**src/rtl/pim_mac_accum.sv**
```systemverilog
// Saturating signed accumulator for PIM MAC samples.
// A job sums cfg_len+1 samples, then presents the result on an AXI-Stream
// style output. The saturation flag travels with the result in tuser.
module pim_mac_accum #(
    parameter int DATA_WIDTH = 32,
    parameter int ACC_WIDTH  = 40,
    parameter int CNT_WIDTH  = 8
) (
    input  logic                  clk,
    input  logic                  rst,
    input  logic                  start,
    input  logic [CNT_WIDTH-1:0]  cfg_len,
    input  logic [DATA_WIDTH-1:0] mac_in,
    input  logic                  mac_valid,
    output logic                  mac_ready,
    output logic [ACC_WIDTH-1:0]  m_axis_tdata,
    output logic                  m_axis_tuser,
    output logic                  m_axis_tvalid,
    input  logic                  m_axis_tready,
    output logic                  busy
);

    typedef enum logic [1:0] {
        IDLE   = 2'd0,
        ACCUM  = 2'd1,
        OUTPUT = 2'd2
    } state_t;

    localparam logic [ACC_WIDTH-1:0] ACC_MAX = {1'b0, {(ACC_WIDTH-1){1'b1}}};
    localparam logic [ACC_WIDTH-1:0] ACC_MIN = {1'b1, {(ACC_WIDTH-1){1'b0}}};

    state_t                 state;
    logic [ACC_WIDTH-1:0]   acc;
    logic [CNT_WIDTH-1:0]   remaining;
    logic                   sat;

    logic                   accept;
    logic [ACC_WIDTH:0]     mac_ext;
    logic [ACC_WIDTH:0]     sum;
    logic [ACC_WIDTH-1:0]   sum_clamped;
    logic                   sum_ovf;

    assign mac_ready = (state == ACCUM);
    assign accept    = mac_valid && mac_ready;

    // One guard bit above the accumulator makes overflow visible as a
    // disagreement between the two top bits of the sum.
    assign mac_ext = {{(ACC_WIDTH + 1 - DATA_WIDTH){mac_in[DATA_WIDTH-1]}}, mac_in};
    assign sum     = {acc[ACC_WIDTH-1], acc} + mac_ext;

    // Clamp the widened sum back into the signed accumulator range.
    always_comb begin
        // NOTE: every output of this block gets a default first so no path
        // leaves it unassigned, which would otherwise infer a latch.
        sum_clamped = sum[ACC_WIDTH-1:0];
        sum_ovf     = 1'b0;
        if (sum[ACC_WIDTH] != sum[ACC_WIDTH-1]) begin
            sum_ovf     = 1'b1;
            sum_clamped = sum[ACC_WIDTH] ? ACC_MIN : ACC_MAX;
        end
    end

    // Job sequencing, accumulation and the sticky saturation flag.
    always_ff @(posedge clk) begin
        // NOTE: state registers use non-blocking assignments so every flop
        // samples the pre-edge values regardless of statement order.
        if (rst) begin
            state     <= IDLE;
            acc       <= '0;
            remaining <= '0;
            sat       <= 1'b0;
        end else begin
            unique case (state)
                IDLE: begin
                    if (start) begin
                        remaining <= cfg_len;
                        acc       <= '0;
                        sat       <= 1'b0;
                        state     <= ACCUM;
                    end
                end
                ACCUM: begin
                    if (accept) begin
                        acc <= sum_clamped;
                        if (sum_ovf) begin
                            sat <= 1'b1;
                        end
                        // The counter stops at zero: the sample taken at zero
                        // ends the job, so it never wraps.
                        if (remaining == '0) begin
                            state <= OUTPUT;
                        end else begin
                            remaining <= remaining - 1'b1;
                        end
                    end
                end
                OUTPUT: begin
                    if (m_axis_tready) begin
                        state <= IDLE;
                    end
                end
                default: state <= IDLE;
            endcase
        end
    end

    // Outputs come straight from registers; tdata is the live accumulator.
    assign m_axis_tvalid = (state == OUTPUT);
    assign m_axis_tdata  = acc;
    assign m_axis_tuser  = sat;
    assign busy          = (state != IDLE);

endmodule

```
**config.mk**
```make
export PLATFORM = ihp-sg13g2
export DESIGN_NAME = pim_mac_accum
export DESIGN_NICKNAME = d
export VERILOG_FILES = /design/src/rtl/pim_mac_accum.sv
export SDC_FILE = /design/constraint.sdc
export NUM_CORES = 1
export LEC_CHECK = 0
export BUFFER_PORTS_ARGS = -buffer_cell sg13g2_buf_2
export CAP_MARGIN = 30
export CORE_AREA = 20 20 183 186
export CTS_BUF_LIST = sg13g2_buf_8
export DETAILED_ROUTE_END_ITERATION = 8
export DIE_AREA = 0 0 203 206
export HOLD_SLACK_MARGIN = 0.05
export RECOVER_POWER = 25
export SYNTH_ARGS = -nofsm -noshare
export SYNTH_HDL_FRONTEND = slang
export SYNTH_SLANG_ARGS = --single-unit
export TNS_END_PERCENT = 100
```
**constraint.sdc**
```tcl
create_clock -name clk -period 2.05 [get_ports clk]
set_input_delay 0.205 -clock clk [delete_from_list [all_inputs] [get_ports clk]]
set_output_delay 0.205 -clock clk [all_outputs]
set_load 0.02 [all_outputs]
```
Yosys cells after proc, flatten, opt, wreduce, memory -nomap -nowiden
Cells that the tools add are included.

$add $sub $neg: 2. Multiply operators: 0. Divide/modulo/power cells: 0. $lt $le $gt $ge: 0. Eq/ne operators: 9. Shifts and indexed selects: 0. Mux-type cells: 19. Bitwise logic cells: 0. Reduce and logical (&&, ||, !) cells: 9.

Operators with widths (count): 40-bit 2-to-1 mux (4); 40-bit one-hot mux with 2 select lines (1); 40-bit by 32-bit adder with 41-bit output (1); 8-bit 2-to-1 mux (3); 8-bit one-hot mux with 2 select lines (1); 4-bit AND reduction (3); 8-bit logical NOT (1); 2-bit 2-to-1 mux (4); 2-bit by 1-bit != test with 1-bit output (second input constant) (4); 8-bit by 1-bit subtractor with 8-bit output (second input constant) (1); 2-bit one-hot mux with 3 select lines (1); 1-bit 2-to-1 mux (4); 2-bit != test (second input constant) (2); 2-bit nonzero test (2); 3-bit AND reduction (1); 2-bit by 1-bit equality test with 1-bit output (second input constant) (1); 2-bit equality test (second input constant) (1); 2-bit logical NOT (1); 1-bit one-hot mux with 2 select lines (1); 1-bit logical AND (1); 1-bit != test (1).

Flip-flop bits (word level): 51. Latch bits: 0. RAM bits: 0. Memory bits (read-only): 0. Input port bits: 45. Output and inout bits: 44. Memories: 0.

Longest topological paths before layout
Gate-level depths: netlist of the first run.

Word-level depth: 6. Mapped depth: 14. Depth with buffers taken out: 10.

Worst setup path after synthesis of the first run
No wires, ideal clock.

Kind: reg2reg. Start point: register acc[24] (netlist: m_axis_tdata[24]). End point: register acc[34] (netlist: m_axis_tdata[34]). Setup time: 135 ps. Data arrival time: 1711 ps. Data required time: 1915 ps. Setup slack: 204 ps. Stages on the path, launching flop included: 14. Path buffers: 3. Clock period less this slack: 1846 ps. Cells stage by stage: dfrbpq_1 -> buf_2 -> xor2_1 -> and4_1 -> buf_4 -> and3_1 -> a221oi_1 -> and2_2 -> nand4_1 -> and3_1 -> buf_8 -> and2_1 -> nor4_2 -> a221oi_1.

Cells in the longest elaborated chain, start to end: 5.

Ends and longest elaborated chain: start: declaration (RTL line 33) `logic [ACC_WIDTH-1:0] acc;`; start signal: assignment (RTL line 84) `acc <= sum_clamped;`; 40-bit by 32-bit adder with 41-bit output * (RTL line 49) `assign sum = {acc[ACC_WIDTH-1], acc} + mac_ext;`; 40-bit 2-to-1 mux / 1-bit != test (equally long branches) (RTL line 59, 57); 40-bit 2-to-1 mux * (RTL line 57) `if (sum[ACC_WIDTH] != sum[ACC_WIDTH-1]) begin`; 40-bit 2-to-1 mux * (RTL line 83) `if (accept) begin`; 40-bit one-hot mux with 2 select lines * (RTL line 73) `unique case (state)`.

Every way passes the cells marked *; elsewhere a longest branch is shown, timed or not. The select of a mux whose other input is x is not followed. A chain may end at the register's enable or synchronous reset.

Final worst setup path of the first run
Start point: register acc[32] (netlist: m_axis_tdata[32]). End point: register acc[31] (netlist: m_axis_tdata[31]).

Same word-level chain as after synthesis.

==> results.md, run 1 <==
* Main synth FF type: dfrbpq_1
* Worst Setup SP: m_axis_tdata[32]$_SDFFE_PP0P_
* Syn_area_per_cell at roughly 13 sq um
* Multi-input combinational cell area at between 5000 and 6000 sq um
* Status: complete, no violations
* Min Clock Period, post-route at around 1.9 ns
* Critical Path Sink Type: flip-flop
* Area of the mapped netlist at ~9100 sq um
* Total global routing overflow at 0
* Setup Crit Path Kind: reg -> reg
* GRT Total Usage at 7.460%
* Wire per inst at 25.68 um
* Crit-path slowest cell: nand4_1
* Maxcap violations at 0
* Cell Chain, Critical Path: buf_1, nor2_1, nand2_1, nor2_1, or2_1, nand4_1, nor4_2, buf_1, nor2_1, a221oi_1
* R2r worst-path depth at 10
* Worst flop-to-flop path startpoint: m_axis_tdata[32]$_SDFFE_PP0P_
* WL final at 23440 um
* CTS tree: built
* Antenna cells at 0
* Worst Path Required at 2.08 ns
* Die area at 41820 sq um
* # IOs at approximately 90
* Number of global-route vias before repair at approximately 5600
* Least-Margin Pin Slew at around 0.49 ns
* Core ar. at 26450 sq um
* Ratio of cells with drive above 1 in the final layout at 11.61%
* H-tree level count at 3
* CP Launch Type: flip-flop
* Slowest stage delay, CP at around 0.25 ns
* Setup Viol. Count Final at 0
* Flops & latches, synth at 51
* CTS Buf Count at 9
* Total power at approximately 0.0029 W
* CP max FO at 6
* Worst slack, placed at 0.001525 ns
* Die Ht at a little over 200 um
* Seq/Total Area, Yosys at roughly 28%
* Initial antenna violation count at 0
* Leakage at between 1000 and 1500 nW
* Die Wd at 203 um
* Initial DRC count at 353
* Sequential cell area at about 2500 sq um
* Final hold vios at 0
* Clk sinks at 51
* Clock buffer depth at 2
* Max frequency at 521.9 MHz
* Metal3 wire length at between 10000 and 15000 um
* Synth warn at 1
* Maximum vdd drop at between 6 and 7 mV
* Synth unique cells at 36
* R2r endpoint: m_axis_tdata[31]$_SDFFE_PP0P_
* Buffers added on ports at 88
* Fin crit share at 93.47%
* Fin worst setup slack at roughly 0.13 ns
* CP endpoint: m_axis_tdata[31]$_SDFFE_PP0P_
* Max-fanout violation count at 0
* Length of routed Metal4 wiring at approximately 750 um
* Largest net degree at the start of global routing at 9
* RePlAce Congestion at a little over 0.5
* Setup TNS at 0 ns
* Critical path arrival at between 1.5 and 2 ns
* Well tap count at 0
* Most used cell, CP: nor2_1
* Remaining DRCs at 0
* Skew final at about 0.0049 ns
* Worst hold path type: in -> reg
* P&R area growth vs syn at 17.84%
* Clk root buf: buf_8
* Final ANT Viol Nets at 0
* FF-to-FF setup slack at between 0.1 and 0.15 ns
* FP Rows at 43
* Vias per cell at between 6 and 7
* Initial DRT Pass Iterations at 5
* Core Util, Final at between 40% and 50%
* Final net count at roughly 960
* Clock transition at the registers of the reported paths at roughly 0.03 ns
* Worst slew margin at ~81%
* First-pass GRT wire length at 36150 um
* Fin. max-slew vios at 0
* Initial Utilization at roughly 34%
* Via count at roughly 5600
* Clock Latency Late Sink at roughly 0.19 ns
* Pwr per Cell Area at around 270 nW/um^2
* Final-layout fill cell count at roughly 1800
* Routed length on Metal2 at 11780 um
* Gate Count Post-Synth at ~720
* Post-DP HPWL at roughly 19000 um
==> worst max-delay path: cells and delay by family (launching register included) <==
family | cells | cell delay, ns
compound gates | 1 | 0.19
buf+inv | 2 | 0.33
flops | 1 | 0.18
simple gates | 7 | 1.05
==> worst min path at each step <==
stage                                   start                        end  cells past startpoint
floorplan           remaining[4]$_SDFFE_PP0P_  remaining[4]$_SDFFE_PP0P_                      2
global placement    remaining[4]$_SDFFE_PP0P_  remaining[4]$_SDFFE_PP0P_                      2
detailed placement  m_axis_tuser$_SDFFE_PP0P_  m_axis_tuser$_SDFFE_PP0P_                      2
CTS                                     start  m_axis_tuser$_SDFFE_PP0P_                      2
global route                            start  m_axis_tuser$_SDFFE_PP0P_                      2
finish                                  start  m_axis_tuser$_SDFFE_PP0P_                      2
==> final cells by class <==
class	instances	area share (%)
clock inverter	5	0.2543
timing repair buffer	188	14.33
inverter	29	1.475
multi-input combinational	580	55.10
tie	51	3.459
clock buffer	9	1.984
sequential	51	23.40
==> kinds of logic after synthesis <==
kind of cell,Yosys count,share of synthesized area [%]
flops,51,27.52
buf+inv,86,7.913
other cells,1,0.07993
xor+xnor,60,9.592
simple gates,319,31.31
compound gates,193,21.99
mux,8,1.599
==> registers in the layout, indices dropped and copies added (netlist names) <==
signal,cells
remaining,8
m_axis_tuser,1
m_axis_tdata,40
state,2
==> report_power, final <==
group / switching (W) / internal (W) / total [W]
registers: 0.0000493 / 0.00145 / 0.00149
logic: 0.000461 / 0.000302 / 0.000763
clock network: 0.000290 / 0.000331 / 0.000622
total: 0.000800 / 0.00208 / 0.00288
==> layer usage <==
metal	up-vias	global-route usage [%]	share of wire (%)
Metal4	4	0.05341	3.2
Metal1	2879	-	-
Metal2	2592	18.14	50
Metal3	157	12.34	46
Metal5	-	0	0.068
==> through the flow <==
stage / std cells / instance area, sq um / hold slack (ns)
6_report: 913 / 10700 / 0.1815
3_5_place_dp: 886 / 10350 / 0.2975
2_1_floorplan: 768 / 9444 / 0.2801
5_1_grt: 913 / 10700 / 0.1699
3_3_place_gp: 886 / 10350 / 0.2984
4_1_cts: 900 / 10590 / 0.1647
==> synth_stat cells, drive strengths merged, types with 6 or more instances <==
cell | n | area [sq um]
a22oi | 32 | 347.2
nand3b | 6 | 76.20
and2 | 23 | 210.5
a21oi | 54 | 489.9
nor2b | 9 | 81.65
o21ai | 65 | 589.7
nand4 | 12 | 130.6
dfrbpq | 51 | 2498
xor2 | 18 | 261.3
xnor2 | 42 | 609.6
a21o | 22 | 279.4
and3 | 7 | 88.91
and4 | 8 | 116.1
nor4 | 12 | 196.0
buf | 57 | 560.6
nor3 | 29 | 277.6
nand2 | 72 | 522.5
mux2 | 8 | 145.2
or2 | 23 | 208.7
nand2b | 13 | 117.9
a221oi | 20 | 290.3
nor2 | 82 | 598.8
inv | 29 | 157.9
nand3 | 21 | 190.5
==> placed cells by master (no fill, tap or decap), types with 23 or more instances in the layout <==
master,count
xnor2_1,42
buf_1,112
nand2_1,72
tiehi,51
nor3_1,25
a21oi_1,52
nor2_1,80
a22oi_1,32
or2_1,23
inv_1,34
o21ai_1,65
buf_2,72
dfrbpq_1,48
==> repair_timing <==
item | 4_1_cts | 5_1_grt
endpoints found under the setup margin | 0 | 38
setup buffers | 0 | 13
gates resized for setup | 0 | 14
hold buffers | 0 | 0
(Power assumes the default switching activity.)
==> inputs of run 2 (changes only) <==
==> constraint.sdc (replaced) <==
create_clock -name clk -period 1.65 [get_ports clk]
set_input_delay 0.2475 -clock clk [delete_from_list [all_inputs] [get_ports clk]]
set_output_delay 0.2475 -clock clk [all_outputs]
set_load 0.02 [all_outputs]
==> run 2 against run 1 <==
The run now ends with setup timing unresolved. Routed wire length up 13%. Clock power up 26%. Register-to-register slack worse by 0.47 ns. Via count up 13%. Worst setup slack worse by 0.47 ns. Combinational power up 55%. Sequential cell count unchanged. Sequential power up 24%. Maximum frequency down 3.5%. Final cell count up 26%.
==> results.md, run 2 (synthesis results as in run 1) <==
* H-tree level count at 3
* Clock buffer depth at 2
* GRT Total Usage at approximately 8%
* Sequential cell area at between 2000 and 3000 sq um
* Worst flop-to-flop path startpoint: m_axis_tdata[16]$_SDFFE_PP0P_
* Cell Chain, Critical Path: or2_1, a221oi_1, o21ai_1, a221oi_1, and2_2, nand4_1, and3_2, buf_2, buf_8, a21o_1, a22oi_1, nor2_1
* Final Non-Filler Cells at around 1100
* Skew final at 0.007145 ns
* Status: complete, but fails checks
* WL final at between 20000 and 30000 um
* Worst hold path type: in -> reg
* Critical Path Sink Type: flip-flop
* Final net count at 1187
* Die area at approximately 42000 sq um
* Worst Path Required at about 1.7 ns
* Pwr per Cell Area at about 300 nW/um^2
* Worst slew margin at between 80% and 90%
* CTS tree: built
* Cell count after placement at 1084
* Failing checks: setup timing
* RePlAce Congestion at 0.5054
* Slowest stage delay, CP at 0.21 ns
* Vias per cell at between 5 and 6
* Final-layout fill cell count at 1674
* Wire per inst at 23.00 um
* Core ar. at between 20000 and 30000 sq um
* Part of the power in registers at ~49%
* Least-Margin Pin Slew at 0.3593 ns
* Largest net degree at the start of global routing at 9
* Max reg flops at 40
* Most used cell, CP: a221oi_1
* Buffers added on ports at a little under 90
* Initial DRC count at 432
* R2r endpoint: m_axis_tdata[1]$_SDFFE_PP0P_
* Ratio of cells with drive above 1 in the final layout at roughly 19%
* Most frequent cells in the layout: buf_1, buf_2, nor2_1
* Sw Share at between 20% and 30%
* RSZ-0062 raised after global routing: yes
* Fin. max-slew vios at 0
* Switching pwr at roughly 0.0011 W
* FP Rows at 43
* Initial DRT Pass Iterations at 6
* First-pass GRT wire length at about 40000 um
* Critical path arrival at between 2 and 2.5 ns
* Die Wd at ~200 um
* Maxcap violations at 0
* Antenna cells at 0
* CTS Buf Count at 9
* Total power at 0.003808 W
* Crit-path slowest cell: o21ai_1
* Initial Utilization at 34.33%
* Clk root buf: buf_8
* Initial antenna violation count at 0
* Min-delay src: start
* Internal power at ~0.0027 W
* CP Launch Type: flip-flop
* Via count at 6355
* Worst Hold Depth at 2
* Remaining DRCs at 0
* P&R area growth vs syn at 43.60%
* Well tap count at 0
* Multi-input combinational cell area at about 6200 sq um
* Number of global-route vias before repair at 6347
* Clock share of power at between 20 and 25%
* Leakage at 893.3 nW
* Setup TNS at -11.32 ns
* Routed length on Metal2 at 13540 um
* Setup Viol. Count Final at 41
* Fin worst setup slack at -0.3361 ns
* Min Clock Period, post-route at approximately 2.0 ns
* Maximum vdd drop at between 8 and 9 mV
* Metal3 wire length at 11560 um
* CP max FO at 8
* Die Ht at around 210 um
* # IOs at 89
* WP buf/inv at 2
* Clock transition at the registers of the reported paths at around 0.040 ns
* Fin crit share at 120.4%
* Max-fanout violation count at 0
* Clock Latency Late Sink at between 0.15 and 0.2 ns
* Clk sinks at a little over 50
* FF-to-FF setup slack at -0.34 ns
* Length of routed Metal4 wiring at between 1000 and 1500 um
* Hold Path End: m_axis_tuser$_SDFFE_PP0P_
* Comb pwr share at between 30% and 40%
* Max frequency at around 500 MHz
* Most common cell after layout, fill and taps aside: buf_1
* CTS hold repair buffers at 0
* Total global routing overflow at 0
* Setup Crit Path Kind: reg -> reg
* Delay-heaviest family, CP: compound AO/OA/AOI/OAI gates
* Final hold vios at 0
* R2r worst-path depth at 12
* Final ANT Viol Nets at 0
* Post-DP HPWL at 20860 um
==> run 2: power by group through the flow <==
stage / combinational (W) / clock [W] / sequential [W]
6_report: 0.00118 / 0.000786 / 0.00185
5_1_grt: 0.00130 / 0.000845 / 0.00185
2_1_floorplan: 0.000636 / 0 / 0.00188
3_3_place_gp: 0.00108 / 0 / 0.00186
4_1_cts: 0.00114 / 0.000806 / 0.00184
3_5_place_dp: 0.00109 / 0 / 0.00186
==> run 2: worst max path at each step <==
stage	startpoint	end	slack, ns	cells after the start
finish	m_axis_tdata[16]$_SDFFE_PP0P_	m_axis_tdata[1]$_SDFFE_PP0P_	-0.34	12
CTS	m_axis_tdata[1]$_SDFFE_PP0P_	m_axis_tdata[34]$_SDFFE_PP0P_	-0.24	12
global route	m_axis_tdata[1]$_SDFFE_PP0P_	m_axis_tdata[5]$_SDFFE_PP0P_	-0.40	13
detailed placement	mac_in[1]	m_axis_tdata[14]$_SDFFE_PP0P_	-0.45	13
floorplan	m_axis_tdata[1]$_SDFFE_PP0P_	m_axis_tdata[34]$_SDFFE_PP0P_	-0.17	11
global placement	mac_in[1]	m_axis_tdata[14]$_SDFFE_PP0P_	-0.38	13
==> run 2: timing repair <==
item | 4_1_cts | 5_1_grt
pin swaps | 49 | 47
setup endpoints to repair | 41 | 47
setup buffers | 32 | 22
gates resized for setup | 54 | 38
==> run 2: metal layers <==
layer | share of wire (%) | global-route usage [%]
Metal2 | 51 | 20.44
Metal5 | 0.023 | 0
Metal4 | 4.8 | 0.2243
Metal3 | 44 | 13.12
==> run 2: final cells by class <==
type / instances / share of cell area (%)
Clock inverter: 7 / 0.2922
Multi-Input combinational cell: 580 / 47.18
Sequential cell: 51 / 19.26
Timing Repair Buffer: 420 / 27.59
Clock buffer: 9 / 1.628
Tie cell: 51 / 2.838
Inverter: 29 / 1.211
==> run 2: metrics by stage <==
step                      hold WS (ns)  util [%]  cell area, sq um  setup WS, ns
final                           0.2273     49.30             13040       -0.3361
after global routing            0.2081     49.30             13040       -0.3990
after CTS                       0.2128     47.93             12680       -0.2410
after detailed placement        0.3062     45.12             11930       -0.4524
after global placement          0.2977     45.12             11930       -0.3794
after floorplan                 0.2801         -              9504       -0.1707
==> inputs of run 3 (changes only) <==
- CORE_AREA: 20 20 183 186 -> 20 20 169 201
- DIE_AREA: 0 0 203 206 -> 0 0 189 221
- PLACE_DENSITY: not set -> 0.58
==> run 3 against run 2 <==
The flow still finishes with violations (setup timing). Die area down 0.12%. Count of clock-buffer cells in the layout unchanged. Clock skew up 0.0042 ns. Largest power group unchanged. Global-route usage up 0.20 points. Largest cell class unchanged. Utilization up 0.46 points. Non-clock buffer count up 23. Sequential power about the same. Critical path type unchanged. Critical path depth up 1. First-iteration DRC count down 26%. Maximum frequency up 2.3%.
==> results.md, run 3 (synthesis results as in run 1) <==
* Status: complete, but fails checks
* Failing checks: setup timing
* Largest net degree at the start of global routing at 9
* Worst flop-to-flop path startpoint: m_axis_tdata[5]$_SDFFE_PP0P_
* Antenna cells at 0
* RSZ-0062 raised after global routing: yes
* Initial DRC count at about 320
* Final-layout fill cell count at roughly 1700
* Clk sinks at between 50 and 60
* Delay-heaviest family, CP: simple AND/OR/NAND/NOR gates
* Worst slew margin at 86.16%
* Vias per cell at 5.586
* Most frequent cells in the layout: buf_1, buf_2, nor2_1
* H-tree level count at 3
* WP buf/inv at 3
* CTS Buf Count at 9
* Clk root buf: buf_8
* Maximum vdd drop at 6.370 mV
* Crit-path slowest cell: nor4_2
* Critical Path Sink Type: flip-flop
* Die area at 41770 sq um
* Via count at roughly 6500
* Core Util, Final at about half
* Number of global-route vias before repair at between 6000 and 7000
* Fin. max-slew vios at 0
* Worst Path Required at approximately 1.7 ns
* RePlAce Congestion at 0.5107
* Wire per inst at between 20 and 25 um
* Clock transition at the registers of the reported paths at around 0.030 ns
* GRT Total Usage at 8.419%
* # IOs at roughly 90
* Min-delay src: start
* Clock Latency Late Sink at around 0.19 ns
* Ratio of cells with drive above 1 in the final layout at 19.32%
* Min Clock Period, post-route at around 2 ns
* R2r worst-path depth at 13
* Clock buffer depth at 2
* Initial DRT Pass Iterations at 5
* Post-DP HPWL at between 20000 and 25000 um
* FF-to-FF setup slack at -0.29 ns
* Leakage at between 800 and 900 nW
* CP max FO at 4
* Final hold vios at 0
* Fin crit share at 117.7%
* Final ANT Viol Nets at 0
* Worst hold path type: in -> reg
* Worst slack, placed at -0.3828 ns
* P&R area growth vs syn at 44.86%
* Max frequency at 514.9 MHz
* CTS tree: built
* Maxcap violations at 0
* Slowest stage delay, CP at ~0.23 ns
* Critical path arrival at 1.98 ns
* Well tap count at 0
* Initial Utilization at about a third
* Die Ht at ~220 um
* Pwr per Cell Area at approximately 290 nW/um^2
* Most common cell after layout, fill and taps aside: buf_1
* FP Rows at 47
* Die Wd at between 150 and 200 um
* Hold WS at approximately 0.23 ns
* Least-Margin Pin Slew at ~0.35 ns
* WL final at between 20000 and 30000 um
* Setup Crit Path Kind: reg -> reg
* R2r endpoint: m_axis_tdata[21]$_SDFFE_PP0P_
* Remaining DRCs at 0
* Initial antenna violation count at 0
* Buffers added on ports at slightly below 90
* Hold Path End: m_axis_tuser$_SDFFE_PP0P_
* CP Launch Type: flip-flop
* Core ar. at roughly 26000 sq um
* Max reg flops at 40
* Final net count at between 1000 and 1500
* First-pass GRT wire length at roughly 41000 um
* Worst Hold Depth at 2
* Cell Chain, Critical Path: a22oi_1, o21ai_1, buf_1, and3_2, buf_1, nor4_2, buf_2, a221oi_1, nor3_1, nor2_1, xnor2_1, nand2b_1, a221oi_1
* Total global routing overflow at 0
* Setup Viol. Count Final at 41
* Fin worst setup slack at -0.2923 ns
* Max-fanout violation count at 0
* Skew final at approximately 0.011 ns
==> run 3: changes by cell type in the layout (fill, tap and decap cells not counted), moves of 3 or more <==
cell | previous run | this run
dfrbpq_2 | 7 | 11
nand2_1 | 67 | 70
buf_1 | 283 | 299
buf_2 | 114 | 125
buf_8 | 25 | 22
dfrbpq_1 | 44 | 40
nand2_2 | 5 | 2
==> run 3: final cells by class <==
class | count | area, sq um | share of cell area, %
Clock inverter | 7 | 38.10 | 0.2897
Multi-Input combinational cell | 580 | 6129 | 46.59
Tie cell | 51 | 370.1 | 2.814
Timing Repair Buffer | 443 | 3729 | 28.34
Inverter | 29 | 157.9 | 1.200
Sequential cell | 51 | 2518 | 19.14
Clock buffer | 9 | 212.3 | 1.614
==> run 3: timing repair <==
| item | CTS | global route |
|---|---|---|
| hold endpoints to repair | 0 | 0 |
| setup buffers | 49 | 23 |
| cloned | 0 | 0 |
| endpoints found under the setup margin | 41 | 41 |
| hold buffers | 0 | 0 |
| pin swaps | 72 | 26 |
| resized for setup | 60 | 32 |
==> run 3: report_power, final <==
part / internal (W) / total, W / switching, W
clock: 0.000415 / 0.000765 / 0.000349
sequential: 0.00180 / 0.00185 / 0.0000489
combinational: 0.000531 / 0.00121 / 0.000675
==> run 3: worst max-delay path by stage <==
stage,startpoint,end,cells past startpoint
2_1_floorplan,m_axis_tdata[1]$_SDFFE_PP0P_,m_axis_tdata[34]$_SDFFE_PP0P_,11
3_3_place_gp,mac_in[0],m_axis_tdata[5]$_SDFFE_PP0P_,13
3_5_place_dp,mac_in[0],m_axis_tdata[19]$_SDFFE_PP0P_,14
4_1_cts,m_axis_tdata[1]$_SDFFE_PP0P_,m_axis_tdata[37]$_SDFFE_PP0P_,14
5_1_grt,m_axis_tdata[6]$_SDFFE_PP0P_,m_axis_tdata[21]$_SDFFE_PP0P_,13
6_report,m_axis_tdata[5]$_SDFFE_PP0P_,m_axis_tdata[21]$_SDFFE_PP0P_,13
==> run 3: through the flow <==
| step | instance area, sq um | TNS (ns) | std cells | power [W] |
|---|---|---|---|---|
| finish | 13150 | -8.156 | 1170 | 0.003820 |
| global route | 13150 | -13.82 | 1170 | 0.004023 |
| CTS | 12910 | -6.924 | 1154 | 0.003798 |
| detailed placement | 11940 | -13.03 | 1090 | 0.002957 |
| global placement | 11940 | -12.95 | 1090 | 0.002952 |
| floorplan | 9504 | -3.425 | 768 | 0.002518 |
==> run 3: routing by layer <==
metal / vias to the layer above / global-route usage [%] / wire (um)
Metal5: - / 0 / 0
Metal4: 0 / 0.1838 / 1408
Metal3: 211 / 12.17 / 10780
Metal2: 2925 / 22.65 / 14260
Metal1: 3400 / - / -
